$ cat config.mk
export PLATFORM = ihp-sg13g2
export DESIGN_NAME = wm_cycle_sequencer
export DESIGN_NICKNAME = d
export VERILOG_FILES = /design/src/rtl/wm_cycle_sequencer.sv
export SDC_FILE = /design/constraint.sdc
export NUM_CORES = 1
export LEC_CHECK = 0
export BUFFER_PORTS_ARGS = -buffer_cell sg13g2_buf_2
export CORE_MARGIN = 25
export CORE_UTILIZATION = 36
export CTS_BUF_LIST = sg13g2_buf_8
export DETAILED_ROUTE_END_ITERATION = 16
export PLACE_DENSITY = 0.61
export SLEW_MARGIN = 20
export SYNTH_ARGS = -nofsm -noshare
export SYNTH_HDL_FRONTEND = slang
export SYNTH_SLANG_ARGS = --single-unit
$ cat constraint.sdc
create_clock -name clk -period 2.44 [get_ports clk]
set_input_delay 0.488 -clock clk [delete_from_list [all_inputs] [get_ports clk]]
set_output_delay 0.488 -clock clk [all_outputs]
set_load 0.01 [all_outputs]
$ cat src/rtl/wm_cycle_sequencer.sv
// wm_cycle_sequencer
//   Runs one washing-machine unit through its timed phases:
//   FILL (cloth) -> WASH (wash) -> DRAIN (DRAIN_MIN) -> RINSE (rinse) -> SPIN (spin) -> DONE.
//   The wash, rinse, spin and cloth settings are captured on start. Each phase is then
//   counted in minute ticks produced by an internal prescaler. The block drives the
//   valve, motor, drain and door-lock actuators.
//
// Ports
//   clk        system clock, rising edge
//   rst_n      asynchronous active-low reset
//   start      level; begins a cycle from IDLE/DONE and captures the settings
//   pause      level; freezes timing and drops actuators during an active phase
//   abort      level; forces a safe drain then IDLE, and clears ERROR
//   wash/rinse/spin   phase lengths in minutes (0 skips the phase)
//   cloth      load size; this is also the fill length in minutes (legal 1..MAX_CLOTH)
//   state      IDLE=0 FILL=1 WASH=2 DRAIN=3 RINSE=4 SPIN=5 DONE=6 ERROR=7
//   remaining  minutes left in the whole cycle
//   valve_on/motor_on/drain_on/door_lock  actuator controls
//   done       one-cycle pulse on entry to DONE
module wm_cycle_sequencer #(
  parameter int TICKS_PER_MIN = 4,
  parameter int DRAIN_MIN     = 2,
  parameter int MAX_CLOTH     = 10
) (
  input  logic       clk,
  input  logic       rst_n,
  input  logic       start,
  input  logic       pause,
  input  logic       abort,
  input  logic [4:0] wash,
  input  logic [4:0] rinse,
  input  logic [4:0] spin,
  input  logic [4:0] cloth,
  output logic [2:0] state,
  output logic [6:0] remaining,
  output logic       valve_on,
  output logic       motor_on,
  output logic       drain_on,
  output logic       door_lock,
  output logic       done
);

  localparam int            PW         = (TICKS_PER_MIN > 1) ? $clog2(TICKS_PER_MIN) : 1;
  localparam logic [PW-1:0] PRESC_LAST = PW'(TICKS_PER_MIN - 1);
  localparam logic [4:0]    DRAIN_LEN  = 5'(DRAIN_MIN);
  localparam logic [4:0]    CLOTH_MAX  = 5'(MAX_CLOTH);

  typedef enum logic [2:0] {
    S_IDLE  = 3'd0,
    S_FILL  = 3'd1,
    S_WASH  = 3'd2,
    S_DRAIN = 3'd3,
    S_RINSE = 3'd4,
    S_SPIN  = 3'd5,
    S_DONE  = 3'd6,
    S_ERROR = 3'd7
  } state_t;

  state_t        state_q, state_d;
  logic [4:0]    min_cnt_q, min_cnt_d;
  logic [PW-1:0] presc_q, presc_d;
  logic [4:0]    wash_q, wash_d;
  logic [4:0]    rinse_q, rinse_d;
  logic [4:0]    spin_q, spin_d;
  logic [4:0]    cloth_q, cloth_d;
  logic          abort_flag_q, abort_flag_d;
  logic          paused_q, paused_d;
  logic          done_q, done_d;
  logic          phase_end;
  logic          abort_run;
  state_t        nxt_phase;

  function automatic state_t next_phase(input state_t s);
    case (s)
      S_FILL:  next_phase = S_WASH;
      S_WASH:  next_phase = S_DRAIN;
      S_DRAIN: next_phase = S_RINSE;
      S_RINSE: next_phase = S_SPIN;
      default: next_phase = S_DONE;
    endcase
  endfunction

  function automatic logic [4:0] phase_len(input state_t s, input logic [4:0] w,
                                           input logic [4:0] r, input logic [4:0] sp);
    case (s)
      S_WASH:  phase_len = w;
      S_DRAIN: phase_len = DRAIN_LEN;
      S_RINSE: phase_len = r;
      S_SPIN:  phase_len = sp;
      default: phase_len = 5'd0;
    endcase
  endfunction

  function automatic logic [6:0] ext7(input logic [4:0] v);
    ext7 = {2'b00, v};
  endfunction

  always_comb begin
    state_d      = state_q;
    min_cnt_d    = min_cnt_q;
    presc_d      = presc_q;
    wash_d       = wash_q;
    rinse_d      = rinse_q;
    spin_d       = spin_q;
    cloth_d      = cloth_q;
    abort_flag_d = abort_flag_q;
    paused_d     = 1'b0;
    phase_end    = 1'b0;
    abort_run    = abort_flag_q | abort;
    nxt_phase    = next_phase(state_q);

    case (state_q)
      S_IDLE, S_DONE: begin
        if (start && !abort) begin
          wash_d       = wash;
          rinse_d      = rinse;
          spin_d       = spin;
          cloth_d      = cloth;
          abort_flag_d = 1'b0;
          presc_d      = '0;
          if (cloth == 5'd0 || cloth > CLOTH_MAX) begin
            state_d   = S_ERROR;
            min_cnt_d = 5'd0;
          end else begin
            state_d   = S_FILL;
            min_cnt_d = cloth;
          end
        end
      end
      S_ERROR: begin
        if (abort) state_d = S_IDLE;
      end
      default: begin
        if (abort && state_q != S_DRAIN) begin
          state_d      = S_DRAIN;
          min_cnt_d    = DRAIN_LEN;
          presc_d      = '0;
          abort_flag_d = 1'b1;
        end else begin
          // Abort while already draining only marks the drain as the last phase.
          if (abort) abort_flag_d = 1'b1;
          if (pause && !abort) begin
            paused_d = 1'b1;
          end else if (min_cnt_q == 5'd0) begin
            // A zero-length phase occupies exactly one cycle.
            phase_end = 1'b1;
          end else if (presc_q == PRESC_LAST) begin
            presc_d = '0;
            if (min_cnt_q == 5'd1) phase_end = 1'b1;
            else                   min_cnt_d = min_cnt_q - 5'd1;
          end else begin
            presc_d = presc_q + PW'(1);
          end

          if (phase_end) begin
            presc_d = '0;
            if (state_q == S_DRAIN && abort_run) begin
              state_d      = S_IDLE;
              min_cnt_d    = 5'd0;
              abort_flag_d = 1'b0;
            end else begin
              state_d   = nxt_phase;
              min_cnt_d = phase_len(nxt_phase, wash_q, rinse_q, spin_q);
            end
          end
        end
      end
    endcase

    done_d = (state_d == S_DONE) && (state_q != S_DONE);
  end

  always_ff @(posedge clk or negedge rst_n) begin
    if (!rst_n) begin
      state_q      <= S_IDLE;
      min_cnt_q    <= 5'd0;
      presc_q      <= '0;
      wash_q       <= 5'd0;
      rinse_q      <= 5'd0;
      spin_q       <= 5'd0;
      cloth_q      <= 5'd0;
      abort_flag_q <= 1'b0;
      paused_q     <= 1'b0;
      done_q       <= 1'b0;
    end else begin
      state_q      <= state_d;
      min_cnt_q    <= min_cnt_d;
      presc_q      <= presc_d;
      wash_q       <= wash_d;
      rinse_q      <= rinse_d;
      spin_q       <= spin_d;
      cloth_q      <= cloth_d;
      abort_flag_q <= abort_flag_d;
      paused_q     <= paused_d;
      done_q       <= done_d;
    end
  end

  // Remaining time is the current phase count plus every later phase still to run.
  always_comb begin
    remaining = 7'd0;
    case (state_q)
      S_FILL:  remaining = ext7(min_cnt_q) + ext7(wash_q) + ext7(DRAIN_LEN)
                           + ext7(rinse_q) + ext7(spin_q);
      S_WASH:  remaining = ext7(min_cnt_q) + ext7(DRAIN_LEN) + ext7(rinse_q) + ext7(spin_q);
      S_DRAIN: remaining = abort_flag_q ? ext7(min_cnt_q)
                                        : ext7(min_cnt_q) + ext7(rinse_q) + ext7(spin_q);
      S_RINSE: remaining = ext7(min_cnt_q) + ext7(spin_q);
      S_SPIN:  remaining = ext7(min_cnt_q);
      default: remaining = 7'd0;
    endcase
  end

  // A zero count in an active phase marks a skipped phase, so its actuators stay off.
  assign state     = state_q;
  assign valve_on  = (state_q == S_FILL  || state_q == S_RINSE) && !paused_q && (min_cnt_q != 5'd0);
  assign motor_on  = (state_q == S_WASH  || state_q == S_RINSE || state_q == S_SPIN)
                     && !paused_q && (min_cnt_q != 5'd0);
  assign drain_on  = (state_q == S_DRAIN || state_q == S_SPIN) && !paused_q && (min_cnt_q != 5'd0);
  assign door_lock = (state_q >= S_FILL) && (state_q <= S_SPIN);
  assign done      = done_q;

endmodule
$ cat ihp-sg13g2_excerpts/config.mk
# Excerpt of ihp-sg13g2/config.mk
# The design's config.mk overrides what is set with ?=.
export DONT_USE_CELLS += \
sg13g2_lgcp_1 \
sg13g2_sighold \
sg13g2_slgcp_1 \
sg13g2_dfrbp_2
export IO_PLACER_V ?= Metal2
export IO_PLACER_H ?= Metal3
export CORE_MARGIN ?= 17.5
export PLACE_DENSITY ?= 0.65
export MIN_ROUTING_LAYER    ?= Metal2
export MAX_ROUTING_LAYER    ?= Metal5
$ cat ihp-sg13g2_excerpts/tech.lef
# Excerpt of ihp-sg13g2/lef/sg13g2_tech.lef
LAYER Metal2
  TYPE ROUTING ;
  DIRECTION VERTICAL ;
  PITCH 0.48 ;
  WIDTH 0.20 ;
END Metal2
LAYER Metal3
  TYPE ROUTING ;
  DIRECTION HORIZONTAL ;
  PITCH 0.42 ;
  WIDTH 0.20 ;
END Metal3
LAYER Metal4
  TYPE ROUTING ;
  DIRECTION VERTICAL ;
  PITCH 0.48 ;
  WIDTH 0.20 ;
END Metal4
LAYER Metal5
  TYPE ROUTING ;
  DIRECTION HORIZONTAL ;
  PITCH 0.42 ;
  WIDTH 0.20 ;
END Metal5
# Excerpt of ihp-sg13g2/lef/sg13g2_stdcell.lef
SITE CoreSite
  CLASS CORE ;
  SIZE 0.48 BY 3.78 ;
END CoreSite
$ cat ihp-sg13g2_excerpts/setRC.tcl
# Excerpt of ihp-sg13g2/setRC.tcl
# kohm/um and pF/um, for estimates until the routed wires are extracted.
set_layer_rc -layer Metal2 -resistance 2.53519E-03 -capacitance 1.69121E-04
set_layer_rc -layer Metal3 -resistance 1.54329E-03 -capacitance 1.82832E-04
set_layer_rc -layer Metal4 -resistance 6.31424E-04 -capacitance 1.66454E-04
set_layer_rc -layer Metal5 -resistance 6.84051E-04 -capacitance 8.57431E-05
set_wire_rc -signal -resistance 2.07259E-03 -capacitance 1.73072E-04
set_wire_rc -clock -resistance 2.48603E-03 -capacitance 1.44812E-04
$ cat ihp-sg13g2_excerpts/cells.lib
/* Parts of the Liberty data used for synthesis and timing (excerpt, values as in the source).
   Cells: for some kinds of gate, the type with the most instances after synthesis of the first run.
   It also covers part of the worst setup path after layout of the first run. Delay tables are given
   for some arcs of that path. The other tables are samples, cut to their first index points. Other
   cells, attributes and tables are omitted. */
/* ihp-sg13g2/lib/sg13g2_stdcell_typ_1p20V_25C.lib */
library (sg13g2_stdcell_typ_1p20V_25C) {
  delay_model : table_lookup;
  capacitive_load_unit (1,pf);
  leakage_power_unit : "1pW";
  time_unit : "1ns";
  voltage_unit : "1V";
  input_threshold_pct_fall : 50;
  input_threshold_pct_rise : 50;
  nom_temperature : 25;
  nom_voltage : 1.2;
  output_threshold_pct_fall : 50;
  output_threshold_pct_rise : 50;
  slew_lower_threshold_pct_fall : 20;
  slew_lower_threshold_pct_rise : 20;
  slew_upper_threshold_pct_fall : 80;
  slew_upper_threshold_pct_rise : 80;
  operating_conditions (sg13g2_stdcell_typ_1p20V_25C) {
    process : 1;
    temperature : 25;
    voltage : 1.2;
  }
  power_lut_template (POWER_7x7ds1) {
    variable_1 : input_transition_time;
    variable_2 : total_output_net_capacitance;
  }
  lu_table_template (TIMING_DELAY_7x7ds1) {
    variable_1 : input_net_transition;
    variable_2 : total_output_net_capacitance;
  }
  cell (sg13g2_a21oi_1) {
    area : 9.072;
    cell_leakage_power : 114.477;
    pin (Y) {
      direction : "output";
      function : "!((A1*A2)+B1)";
    }
    pin (A1) {
      direction : "input";
      capacitance : 0.00301392;
      rise_capacitance : 0.00298592;
      fall_capacitance : 0.00304192;
    }
    pin (A2) {
      direction : "input";
      capacitance : 0.00304949;
      rise_capacitance : 0.00309582;
      fall_capacitance : 0.00300316;
    }
    pin (B1) {
      direction : "input";
      capacitance : 0.00287829;
      rise_capacitance : 0.0029488;
      fall_capacitance : 0.00280779;
    }
  }
  cell (sg13g2_a21oi_2) {
    area : 14.5152;
    pin (Y) {
      direction : "output";
      function : "!((A1*A2)+B1)";
      timing () {
        related_pin : "A1";
        timing_sense : negative_unate;
        timing_type : combinational;
        cell_fall (TIMING_DELAY_7x7ds1) {
          index_1 ("0.0186, 0.0966, 0.174, 0.3294, 0.6408, 1.263, 2.5074");
          index_2 ("0.001, 0.0468, 0.078, 0.1296, 0.216, 0.36, 0.6");
          values ( \
            "0.0360945, 0.133629, 0.197825, 0.303535, 0.480483, 0.774502, 1.26474", \
            "0.0637239, 0.17566, 0.240317, 0.346135, 0.522742, 0.817585, 1.30751", \
            "0.0806653, 0.212489, 0.280869, 0.38807, 0.564745, 0.85905, 1.34941", \
            "0.103948, 0.270867, 0.350547, 0.467041, 0.647822, 0.942339, 1.43191", \
            "0.136403, 0.357858, 0.45845, 0.598073, 0.801582, 1.10925, 1.60085", \
            "0.179835, 0.48178, 0.614215, 0.795996, 1.04603, 1.40259, 1.93011", \
            "0.237309, 0.647697, 0.831107, 1.07427, 1.40553, 1.85557, 2.48591" \
          );
        }
      }
    }
    pin (A1) {
      direction : "input";
      capacitance : 0.00581304;
      rise_capacitance : 0.00575811;
      fall_capacitance : 0.00586796;
    }
    pin (A2) {
      direction : "input";
      capacitance : 0.00608028;
      rise_capacitance : 0.00617136;
      fall_capacitance : 0.0059892;
    }
    pin (B1) {
      direction : "input";
      capacitance : 0.00564011;
      rise_capacitance : 0.00578165;
      fall_capacitance : 0.00549856;
    }
  }
  cell (sg13g2_dfrbpq_2) {
    area : 50.8032;
    pin (Q) {
      direction : "output";
      function : "IQ";
      timing () {
        related_pin : "CLK";
        timing_sense : non_unate;
        timing_type : rising_edge;
        cell_rise (TIMING_DELAY_7x7ds1) {
          index_1 ("0.0186, 0.0966, 0.174, 0.3294, 0.6408, 1.263, 2.5074");
          index_2 ("0.001, 0.0468, 0.078, 0.1296, 0.216, 0.36, 0.6");
          values ( \
            "0.167479, 0.239245, 0.282804, 0.354412, 0.474129, 0.673521, 1.006", \
            "0.205028, 0.276785, 0.320311, 0.392013, 0.511729, 0.711206, 1.04357", \
            "0.230715, 0.302456, 0.345941, 0.417511, 0.537241, 0.736556, 1.0695", \
            "0.269105, 0.340814, 0.384362, 0.455974, 0.575667, 0.774967, 1.10725", \
            "0.3243, 0.396061, 0.439583, 0.511148, 0.630938, 0.830225, 1.16242", \
            "0.400433, 0.47233, 0.515871, 0.587529, 0.707205, 0.906748, 1.23883", \
            "0.502744, 0.575123, 0.618683, 0.690349, 0.810033, 1.00941, 1.34157" \
          );
        }
      }
    }
    pin (CLK) {
      direction : "input";
      capacitance : 0.00277906;
      rise_capacitance : 0.00297907;
      fall_capacitance : 0.00254571;
    }
    pin (D) {
      direction : "input";
      capacitance : 0.00142328;
      rise_capacitance : 0.00141333;
      fall_capacitance : 0.00143324;
    }
    pin (RESET_B) {
      direction : "input";
      capacitance : 0.00513072;
      rise_capacitance : 0.00514108;
      fall_capacitance : 0.00512209;
    }
    ff (IQ,IQN) {
      clear : "RESET_B'";
      clocked_on : "CLK";
      next_state : "D";
    }
  }
  cell (sg13g2_nand2_1) {
    area : 7.2576;
    cell_leakage_power : 81.2456;
    pin (Y) {
      direction : "output";
      function : "!(A*B)";
    }
    pin (A) {
      direction : "input";
      capacitance : 0.00288593;
      rise_capacitance : 0.00292764;
      fall_capacitance : 0.00284422;
    }
    pin (B) {
      direction : "input";
      capacitance : 0.00297812;
      rise_capacitance : 0.00309603;
      fall_capacitance : 0.0028602;
    }
  }
  cell (sg13g2_nor2_1) {
    area : 7.2576;
    cell_leakage_power : 82.9235;
    pin (Y) {
      direction : "output";
      function : "!(A+B)";
    }
    pin (A) {
      direction : "input";
      capacitance : 0.00304068;
      rise_capacitance : 0.00301218;
      fall_capacitance : 0.00306918;
    }
    pin (B) {
      direction : "input";
      capacitance : 0.00291906;
      rise_capacitance : 0.00299277;
      fall_capacitance : 0.00284534;
    }
  }
  cell (sg13g2_o21ai_1) {
    area : 9.072;
    cell_leakage_power : 126.64;
    pin (Y) {
      direction : "output";
      function : "!((A1+A2)*B1)";
      timing () {
        related_pin : "A1";
        timing_sense : negative_unate;
        timing_type : combinational;
        cell_fall (TIMING_DELAY_7x7ds1) {
          index_1 ("0.0186, 0.0966, 0.174, 0.3294, 0.6408, 1.263, 2.5074");
          index_2 ("0.001, 0.0234, 0.039, 0.0648, 0.108, 0.18, 0.3");
          values ( \
            "0.0463427, 0.141384, 0.206096, 0.312835, 0.491527, 0.788969, 1.28459", \
            "0.0732122, 0.176555, 0.241735, 0.348663, 0.527427, 0.824863, 1.32033", \
            "0.089886, 0.206298, 0.274053, 0.382101, 0.560917, 0.858647, 1.35448", \
            "0.11147, 0.254549, 0.329951, 0.444608, 0.626838, 0.925009, 1.42063", \
            "0.137592, 0.328458, 0.419869, 0.550991, 0.749079, 1.05726, 1.55546", \
            "0.166737, 0.433131, 0.552685, 0.716619, 0.949946, 1.29328, 1.81636", \
            "0.199399, 0.565233, 0.732938, 0.954609, 1.25187, 1.66783, 2.264" \
          );
        }
      }
      internal_power () {
        related_pin : "B1";
        rise_power (POWER_7x7ds1) {
          index_1 ("0.0186, 0.0966");
          index_2 ("0.001, 0.0234");
          values ( \
            "0.00172614, 0.00224959", \
            "0.00156982, 0.00200902" \
          );
        }
      }
    }
    pin (A1) {
      direction : "input";
      capacitance : 0.00337155;
      rise_capacitance : 0.00346418;
      fall_capacitance : 0.00327892;
    }
    pin (A2) {
      direction : "input";
      capacitance : 0.0033406;
      rise_capacitance : 0.00352754;
      fall_capacitance : 0.00315366;
    }
    pin (B1) {
      direction : "input";
      capacitance : 0.00320963;
      rise_capacitance : 0.00329962;
      fall_capacitance : 0.00311964;
    }
  }
}
== Use of the excerpt's cells after synthesis of the first run ==
{| class="wikitable"
|+ Instances and area
! library cell !! count !! area of all instances (um2)
|-
| o21ai_1 || 71 || 644.1
|-
| nand2_1 || 55 || 399.2
|-
| nor2_1 || 48 || 348.4
|-
| a21oi_1 || 42 || 381.0
|-
| a21oi_2 || 1 || 14.5
|-
| other types (24) || 241 || 3,662.7
|-
| total || 458 || 5,449.9
|}

== Cell delays on the worst setup path of the routed design of the first run ==
Extracted parasitics: loads include the wires, and delays are computed at the effective capacitance, not at the whole load.

* Path type: reg-to-output
* Launch clock arrival: 0.1434 ns

{| class="wikitable"
|+ Arcs
! library cell !! pins !! edges !! wire delay to the input (ns) !! input slew (ns) !! fanout !! load capacitance (pF) !! cell delay (ns)
|-
| dfrbpq_2 || CLK->Q || rise->rise || 0.0000 || 0.0312 || 4 || 0.0189 || 0.2016
|-
| xnor2_1 || B->Y || rise->rise || 0.0002 || 0.0508 || 2 || 0.0126 || 0.1291
|-
| xnor2_1 || A->Y || rise->rise || 0.0001 || 0.1310 || 2 || 0.0090 || 0.1397
|-
| xnor2_1 || A->Y || rise->rise || 0.0000 || 0.1078 || 4 || 0.0181 || 0.1899
|-
| a21oi_2 || A1->Y || rise->fall || 0.0002 || 0.1805 || 1 || 0.0039 || 0.0900
|-
| o21ai_1 || A1->Y || fall->rise || 0.0000 || 0.0585 || 3 || 0.0120 || 0.1596
|-
| buf_2 || A->X || rise->rise || 0.0002 || 0.1505 || 5 || 0.0212 || 0.1422
|-
| and2_2 || B->X || rise->rise || 0.0001 || 0.0566 || 2 || 0.0118 || 0.1212
|-
| o21ai_1 || A1->Y || rise->fall || 0.0000 || 0.0432 || 1 || 0.0062 || 0.0773
|-
| a221oi_1 || C1->Y || fall->rise || 0.0001 || 0.0560 || 1 || 0.0034 || 0.0924
|-
| buf_2 || A->X || rise->rise || 0.0000 || 0.1146 || 5 || 0.0256 || 0.1374
|-
| xor2_1 || B->X || rise->fall || 0.0005 || 0.0639 || 1 || 0.0045 || 0.0722
|-
| o21ai_1 || A2->Y || fall->rise || 0.0000 || 0.0605 || 1 || 0.0054 || 0.1056
|-
| buf_2 || A->X || rise->rise || 0.0001 || 0.1092 || 1 || 0.0127 || 0.1156
|}

* Arrival time: 1.9190 ns
* Required time: 1.9520 ns
* Slack: 0.0330 ns

==> run summary, run 1 <==
Worst Hold Class = reg -> reg
CP endpoint kind = output pin
Area growth, synth to finish = 11.7%
Tap Cells = 0
critical path startpoint category = flop
Core Region = 0.0148 mm2
wire per inst = 25.2 um
Syn. warnings = 1
max_slew headroom = 87.3%
HPWL after detailed placement = 10600 um
Vias = 3327
multiplexer share of the synthesized area = 3.00%
CTS Buf Count = 5
Syn Inst Count = 458
CTS tree = built
clk_skew = 1.85 ps
FMAX = 0.415 GHz
Worst-Margin Slew = 318 ps
Finished Cell Area = 0.00609 mm2
pins over their fanout limit = 0
largest family of logic cells by synthesized area = compound AO/OA/AOI/OAI gates
CTS max path bufs = 2
DRT antenna net count = 0
final hold violations = 0
drt first-iter violations = 208
final WL = 13100 um
post-layout util = 41.1%
Placed Instances = 502
number of nets in the layout = 547
total grt overflow = 0
n_diodes = 0
Clk pin slew, worst setup/hold paths = 30 ps
dominant synthesized flop cell = dfrbpq_1
vias in the first global route = 3252
Mapped Avg Cell Area = 11.9 um2
Skew-Pair Late Insertion Delay = 140 ps
RSZ-0062 raised after global routing = true
Net Count, Synth = 483
final setup fails = 0
Cell variety after synth = 29
first-pass GRT wire length = 20700 um
XOR/XNOR Fraction of Synth Area = 11.7%
pre-CTS setup slack = -95.8 ps
simple-gate portion of the synthesized area = 25.3%
biggest area consumer among synthesized cells = dfrbpq_1
Clk Tree Root Cell = buf_8
I/O pin cnt = 40
Die Width = 173 um
Compound-Gate Fraction of Synth Area = 27.3%
largest net degree at the start of global routing = 9
TritonRoute pass-1 iters = 4
CTS Hold Bufs = 0
H-tree level count = 2
full die area = 0.0299 mm2
CTS sink cnt = 28
Synth Register Bits = 28
WS Path Type = reg -> out
fin crit share = 98.6%
min Tclk post-route = 2410 ps
CP required = 1950 ps
Max Cap Viol = 0
most frequent cell after synthesis = o21ai_1
Rows = 32
share of layout cells above drive strength 1 = 12.3%
post-synthesis sequential area ratio = 25.2%
initial antenna violation count = 0
placed instance area = 0.00582 mm2
DIE HEIGHT = 173 um
outcome = finished, final reports clean
Initial Util = 36.8%
WP data arrival = 1920 ps
Slew Limit Fails = 0
Vias/cell = 6.40
DRC Markers = 0
Post-synth top cells = o21ai_1, nand2_1, nor2_1
setup slack after layout = 33.0 ps
GPL Wtd Cong = 0.488
total track usage = 5.76%
Syn Std Cell Area = 0.00545 mm2
Yosys top cell area share = 25.2%
port bufs = 39
worst-path fanout max = 5
synth top area cells = dfrbpq_1, o21ai_1, xnor2_1
Final Non-Filler Cells = 520
==> cells in the final DEF (no fill, tap or decap) <==
cell and count:
nand2_1 54, a21oi_1 38, dfrbpq_1 25, or4_1 1, nor2b_1 10, o21ai_1 71
nor4_1 3, inv_1 23, nor3_2 1, nand3_1 5, nor2b_2 1, nor2_2 2
nand2b_1 10, or2_1 5, buf_2 45, a221oi_1 11, nor3_1 8, nand3b_1 4
xor2_1 9, mux2_1 9, or3_1 1, a21oi_2 5, buf_1 48, nand4_1 3
nor2_1 48, xnor2_1 35, and3_1 1, dfrbpq_2 3, a21o_1 10, and2_1 9
nand2_2 1, a22oi_1 15, buf_8 5, and2_2 1
==> critical path, stage by stage (launching register included) <==
cell      delay, ps
dfrbpq_2        200
xnor2_1         130
xnor2_1         140
xnor2_1         190
a21oi_2          90
o21ai_1         160
buf_2           140
and2_2          120
o21ai_1          80
a221oi_1         90
buf_2           140
xor2_1           70
o21ai_1         110
buf_2           120
==> worst paths after layout <==
path                            slack (ps)  depth (start not counted)            to          from
min in group asynchronous              530                          1      state[1]         rst_n
max in group asynchronous             1360                          3    rinse_q[2]         rst_n
worst min register to register         300                          2    presc_q[1]    presc_q[1]
worst max-delay path                    30                         13  remaining[5]  min_cnt_q[2]
worst max register to register         450                          9  min_cnt_q[1]      state[1]
worst min-delay path                   300                          2    presc_q[1]    presc_q[1]
==> routing by layer <==
| metal | track usage, % | vias to the layer above | share of wire, % | wire length [um] |
|---|---|---|---|---|
| Metal1 | - | 1715 | - | - |
| Metal2 | 15.4 | 1519 | 54 | 7050 |
| Metal3 | 8.40 | 93 | 42 | 5470 |
| Metal4 | 0 | 0 | 4.6 | 597 |
| Metal5 | 0 | - | 0 | 0 |
==> cell families (layout without fill, tap and decap cells) <==
kind of cell | after synthesis | in the layout
buffers and inverters | 59 | 121
muxes | 9 | 9
AOI/OAI and AO/OA | 150 | 150
and+or+nand+nor | 168 | 168
xor gates and xnor gates | 44 | 44
DFF | 28 | 28
==> registers in the layout, indices dropped and copies added (netlist names) <==
name	cells
spin_q	5
presc_q	2
rinse_q	5
wash_q	5
min_cnt_q	5
paused_q	1
abort_flag_q	1
state	3
done	1
==> per-stage QoR <==
stage | TNS, ps | hold slack [ps]
finish | 0 | 301
global route | -384 | 337
CTS | -4.68 | 308
detailed placement | -165 | 297
global placement | 0 | 296
floorplan | 0 | 278
==> area by class of cell <==
cell class,count,area [um2]
inverters,23,125
flip-flops and latches,28,1380
multi-input cells,371,3710
clock buffers,5,118
fillers,1011,8720
repair buffers,93,757
==> timing repair <==
action,4_1_cts,5_1_grt
pin swaps,3,14
endpoints found under the setup margin,3,5
setup buffers,4,9
resized for setup,3,11
Power of run 1 is not shown: default switching activity piles up to over one toggle a cycle in this logic, so the estimate is an artifact.
==> run 2: changes to the inputs <==
--- a/constraint.sdc
+++ b/constraint.sdc
@@ -3,2 +3,2 @@
 set_output_delay 0.488 -clock clk [all_outputs]
-set_load 0.01 [all_outputs]
+set_load 0.1 [all_outputs]
==> run 2 against run 1 <==
  * First-iteration DRC count fell by 4.8%
  * Die area did not move
  * Critical endpoint is now remaining[6]
  * Hold slack improved by 24 ps
  * Highest routed layer unchanged
  * The run now ends with setup timing unresolved
  * Critical path depth rose by 2
  * Design area rose by 6.2%
  * Clock-buffer cell count did not move
  * Routed wire length rose by 1.4%
  * Fmax fell by 1.5%
  * Register-to-register slack improved by 90 ps
==> run summary, run 2 (same netlist as run 1, synthesis figures left out) <==
port bufs = 39
TritonRoute pass-1 iters = 5
CP delay by family, top = compound AO/OA/AOI/OAI gates
critical path startpoint category = flop
setup slack after layout = -3.16 ps
Vias/cell = 6.37
DRC Markers = 0
Vias = 3425
Clk pin slew, worst setup/hold paths = 30 ps
WS Path Type = reg -> out
outcome = complete, but fails checks
Max Cap Viol = 0
Skew-Pair Late Insertion Delay = 150 ps
clk_skew = 4.83 ps
RSZ-0062 raised after global routing = true
final WL = 13300 um
Setup TNS = -3.86 ps
Worst-Margin Slew = 281 ps
Area growth, synth to finish = 18.5%
WP data arrival = 1960 ps
Rows = 32
Worst path slowest cell = dfrbpq_2
most frequent cells in the layout = o21ai_1, buf_1, nand2_1
GPL Wtd Cong = 0.499
DRT antenna net count = 0
Initial Util = 36.8%
share of layout cells above drive strength 1 = 15.6%
CP endpoint kind = output pin
CP required = 1950 ps
FMAX = 0.409 GHz
placed instance area = 0.00607 mm2
critical-path cell list = xnor2_1 -> xnor2_1 -> xnor2_1 -> buf_2 -> a221oi_1 -> buf_2 -> nor2_2 -> and2_1 -> o21ai_1 -> a221oi_1 -> buf_2 -> o21ai_1 -> nand4_1 -> o21ai_1 -> buf_16
first-pass GRT wire length = 20900 um
final setup fails = 3
failing checks = setup timing
full die area = 0.0299 mm2
Tap Cells = 0
Clk Tree Root Cell = buf_8
Crit path largest cell delay = 190 ps
CTS Buf Count = 5
number of nets in the layout = 562
worst-path fanout max = 5
initial antenna violation count = 0
min Tclk post-route = 2440 ps
CTS tree = built
fin crit share = 100%
HPWL after detailed placement = 10800 um
Slew Limit Fails = 0
n_diodes = 0
wire per inst = 24.7 um
I/O pin cnt = 40
Core Region = 0.0148 mm2
max_slew headroom = 88.8%
Worst Hold Class = reg -> reg
pins over their fanout limit = 0
Die Width = 173 um
vias in the first global route = 3245
DIE HEIGHT = 173 um
largest net degree at the start of global routing = 9
most common cell after layout, fill and taps aside = o21ai_1
CTS sink cnt = 28
total grt overflow = 0
total track usage = 5.78%
CTS max path bufs = 2
H-tree level count = 2
final hold violations = 0
Finished Cell Area = 0.00646 mm2
critical path buffer and inverter count = 4
drt first-iter violations = 198
[run 2: metal layers]
metal   track usage (%)  routed length (um)  vias up
Metal4                0                 597        0
Metal2             15.3                7090     1575
Metal1                -                   -     1744
Metal3             8.59                5610      106
Metal5                0                   0        -
[run 2: path summary, 6_finish.rpt]
path,to,cells past startpoint,from,slack [ps]
min in group asynchronous,done,1,rst_n,560
max in group asynchronous,wash_q[1],3,rst_n,1350
setup reg to reg,min_cnt_q[3],9,state[2],540
hold / removal,presc_q[1],2,presc_q[1],330
setup / recovery,remaining[6],15,rinse_q[2],-3
hold reg to reg,presc_q[1],2,presc_q[1],330
[run 2: per-stage QoR]
| step | util, % | std cells | setup slack, ps | hold WS [ps] |
|---|---|---|---|---|
| final | 43.6 | 538 | -3.16 | 325 |
| after floorplan | - | 458 | -387 | 278 |
| after detailed placement | 41.0 | 510 | 41.8 | 313 |
| after global placement | 41.0 | 510 | 70.9 | 294 |
| after CTS | 43.0 | 529 | -20.1 | 329 |
| after global routing | 43.6 | 538 | -169 | 349 |
[run 2: area by class of cell]
class	count	area, um2
clock buffers	5	118
clock inverters	3	16.3
fillers	961	8340
inverters	23	125
multi-input cells	371	3730
flip-flops and latches	28	1380
repair buffers	108	1090
[run 2: timing repair]
action	CTS	global route
gates cloned	0	0
pin swaps	15	18
endpoints found under the setup margin	3	4
endpoints found under the hold margin	0	0
gates resized for setup	19	11
hold buffers	0	0
setup buffers	11	9
[run 2: worst min-delay path: cells and delay by family (launching register included)]
kind / cells / cell delay (ps)
flip-flops: 1 / 180
AO/OA/AOI/OAI: 2 / 110
Power of run 2 is left out for the same reason.
==> run 3: changes to the inputs <==
- ABC_AREA: default -> 1
==> run 3 against run 2 <==
  * The flow now finishes without violations
  * Synthesized cell count decreased by 3.9%
  * Design area decreased by 14%
  * Worst setup slack better by 180 ps
  * Flip-flop and latch count is the same
  * First-iteration DRC count shrank 37%
  * Clock skew decreased by 2.2 ps
  * Clock-buffer cell count unchanged
  * Global-route usage down 0.54 points
  * Die area shrank 5.1%
  * Register-to-register slack improved by 180 ps
  * Largest cell class unchanged
==> run summary, run 3 <==
Skew-Pair Late Insertion Delay = 150 ps
fin crit share = 92.9%
drt first-iter violations = 125
CTS sink cnt = 28
storage element area = 0.00138 mm2
CTS max path bufs = 2
DIE HEIGHT = 169 um
total track usage = 5.24%
critical path startpoint category = flop
Core Region = 0.0134 mm2
first-pass GRT wire length = 17400 um
CP delay by family, top = buffers and inverters
CP endpoint kind = output pin
I/O pin cnt = 40
TritonRoute pass-1 iters = 4
worst r2r path cells = 11
reg-to-reg critical path startpoint = state[1]
wire per inst = 22.4 um
Initial Util = 37.8%
full die area = 0.0284 mm2
min Tclk post-route = 2270 ps
Net Count, Synth = 465
DRC Markers = 0
fillers = 897
FMAX = 0.441 GHz
Rows = 30
number of nets in the layout = 518
worst-path fanout max = 7
Crit path largest cell delay = 250 ps
CP Depth = 13
Vias = 2858
Syn. warnings = 1
Tap Cells = 0
Yosys top cell area share = 27.1%
CTS Buf Count = 5
Worst Hold Class = reg -> reg
GPL Wtd Cong = 0.497
largest net degree at the start of global routing = 9
max_slew headroom = 86.1%
most common cell after layout, fill and taps aside = nand2_1
n_diodes = 0
Die Width = 169 um
HPWL after detailed placement = 9140 um
Syn Std Cell Area = 0.00506 mm2
Worst path slowest cell = dfrbpq_2
critical path buffer and inverter count = 4
total grt overflow = 0
outcome = finished, final reports clean
H-tree level count = 2
reg2reg end = min_cnt_q[4]
vias in the first global route = 2903
Clk Tree Root Cell = buf_8
most frequent cell after synthesis = nand2_1
biggest area consumer among synthesized cells = dfrbpq_1
Post-synth top cells = nand2_1, inv_1, a21oi_1
final WL = 11000 um
Mapped Avg Cell Area = 11.5 um2
critical-path cell list = xor2_1 -> buf_2 -> xnor2_1 -> buf_2 -> xnor2_1 -> a21oi_1 -> inv_1 -> nand2_1 -> a21oi_1 -> nor3_1 -> a221oi_1 -> nand2_2 -> buf_8
Synth Register Bits = 28
Worst-Margin Slew = 349 ps
final setup fails = 0
WP data arrival = 1780 ps
initial antenna violation count = 0
Clk pin slew, worst setup/hold paths = 30 ps
dominant synthesized flop cell = dfrbpq_1
clk_skew = 2.68 ps
most frequent cells in the layout = nand2_1, inv_1, a21oi_1
share of layout cells above drive strength 1 = 16.7%
WS Path Type = reg -> out
RSZ-0062 raised after global routing = false
pins over their fanout limit = 0
Area growth, synth to finish = 9.21%
CTS Hold Bufs = 0
Setup TNS = 0 ps
port bufs = 39
Hold WS = 296 ps
final hold violations = 0
CP required = 1950 ps
Slew Limit Fails = 0
post-synthesis sequential area ratio = 27.1%
CTS tree = built
Syn Inst Count = 440
crit path to = remaining[5]
Vias/cell = 5.82
reg2reg setup slack = 720 ps
Cell variety after synth = 32
footprint of the multi-input gates = 0.00311 mm2
synth top area cells = dfrbpq_1, nand2_1, a21oi_1
CP startpoint = min_cnt_q[2]
DRT antenna net count = 0
Max Cap Viol = 0
-- run 3: final cells by class --
type,instances,area share (%)
clock buffer,5,2.13
sequential,28,24.9
inverter,68,7.09
timing repair buffer,60,9.68
multi-input combinational,330,56.2
-- run 3: logic make-up (layout without fill, tap and decap cells) --
| family | Yosys count | after routing | share of synthesized area (%) |
|---|---|---|---|
| compound gates | 109 | 109 | 20.9 |
| mux | 1 | 1 | 0.359 |
| flops | 28 | 28 | 27.1 |
| xor+xnor | 29 | 29 | 8.32 |
| simple gates | 191 | 191 | 31.4 |
| buf+inv | 82 | 133 | 12.0 |
-- run 3: worst register-to-register path: stages (launching register included) --
cell      delay (ps)
dfrbpq_1         250
inv_2             80
nor3_2           110
buf_1            210
nor2_1           100
nor2_1           170
nor2b_2          240
a21oi_2          130
buf_1            150
inv_1             50
a21oi_1           30
o21ai_1           80
-- run 3: how the worst min path moves through the flow --
stage | to | start | slack [ps] | cells after the start
after floorplan | presc_q[1] | presc_q[1] | 270 | 2
after global placement | presc_q[1] | presc_q[1] | 280 | 2
after detailed placement | presc_q[0] | presc_q[0] | 290 | 2
after CTS | presc_q[0] | presc_q[0] | 300 | 2
after global routing | presc_q[0] | presc_q[0] | 310 | 2
final | presc_q[0] | presc_q[0] | 300 | 2
-- run 3: layer usage --
metal	up-vias	track usage, %	wire length (um)
Metal1	1554	-	-
Metal2	1275	12.3	5850
Metal3	29	8.80	4980
Metal4	0	0.284	176
Metal5	-	0	0
-- run 3: timing repair --
item,in CTS,in global routing
endpoints found under the setup margin,0,4
gates resized for setup,0,13
setup buffers,0,4
endpoints found under the hold margin,0,0
-- run 3: stage by stage --
step	setup WS [ps]	std cells	cell area (um2)	utilization, %
after global routing	5.05	491	5530	41.3
after global placement	256	482	5320	39.7
after CTS	41.2	487	5440	40.6
final	172	491	5530	41.3
after detailed placement	214	482	5320	39.7
after floorplan	2.81	440	5060	-
Power of run 3 is left out for the same reason.
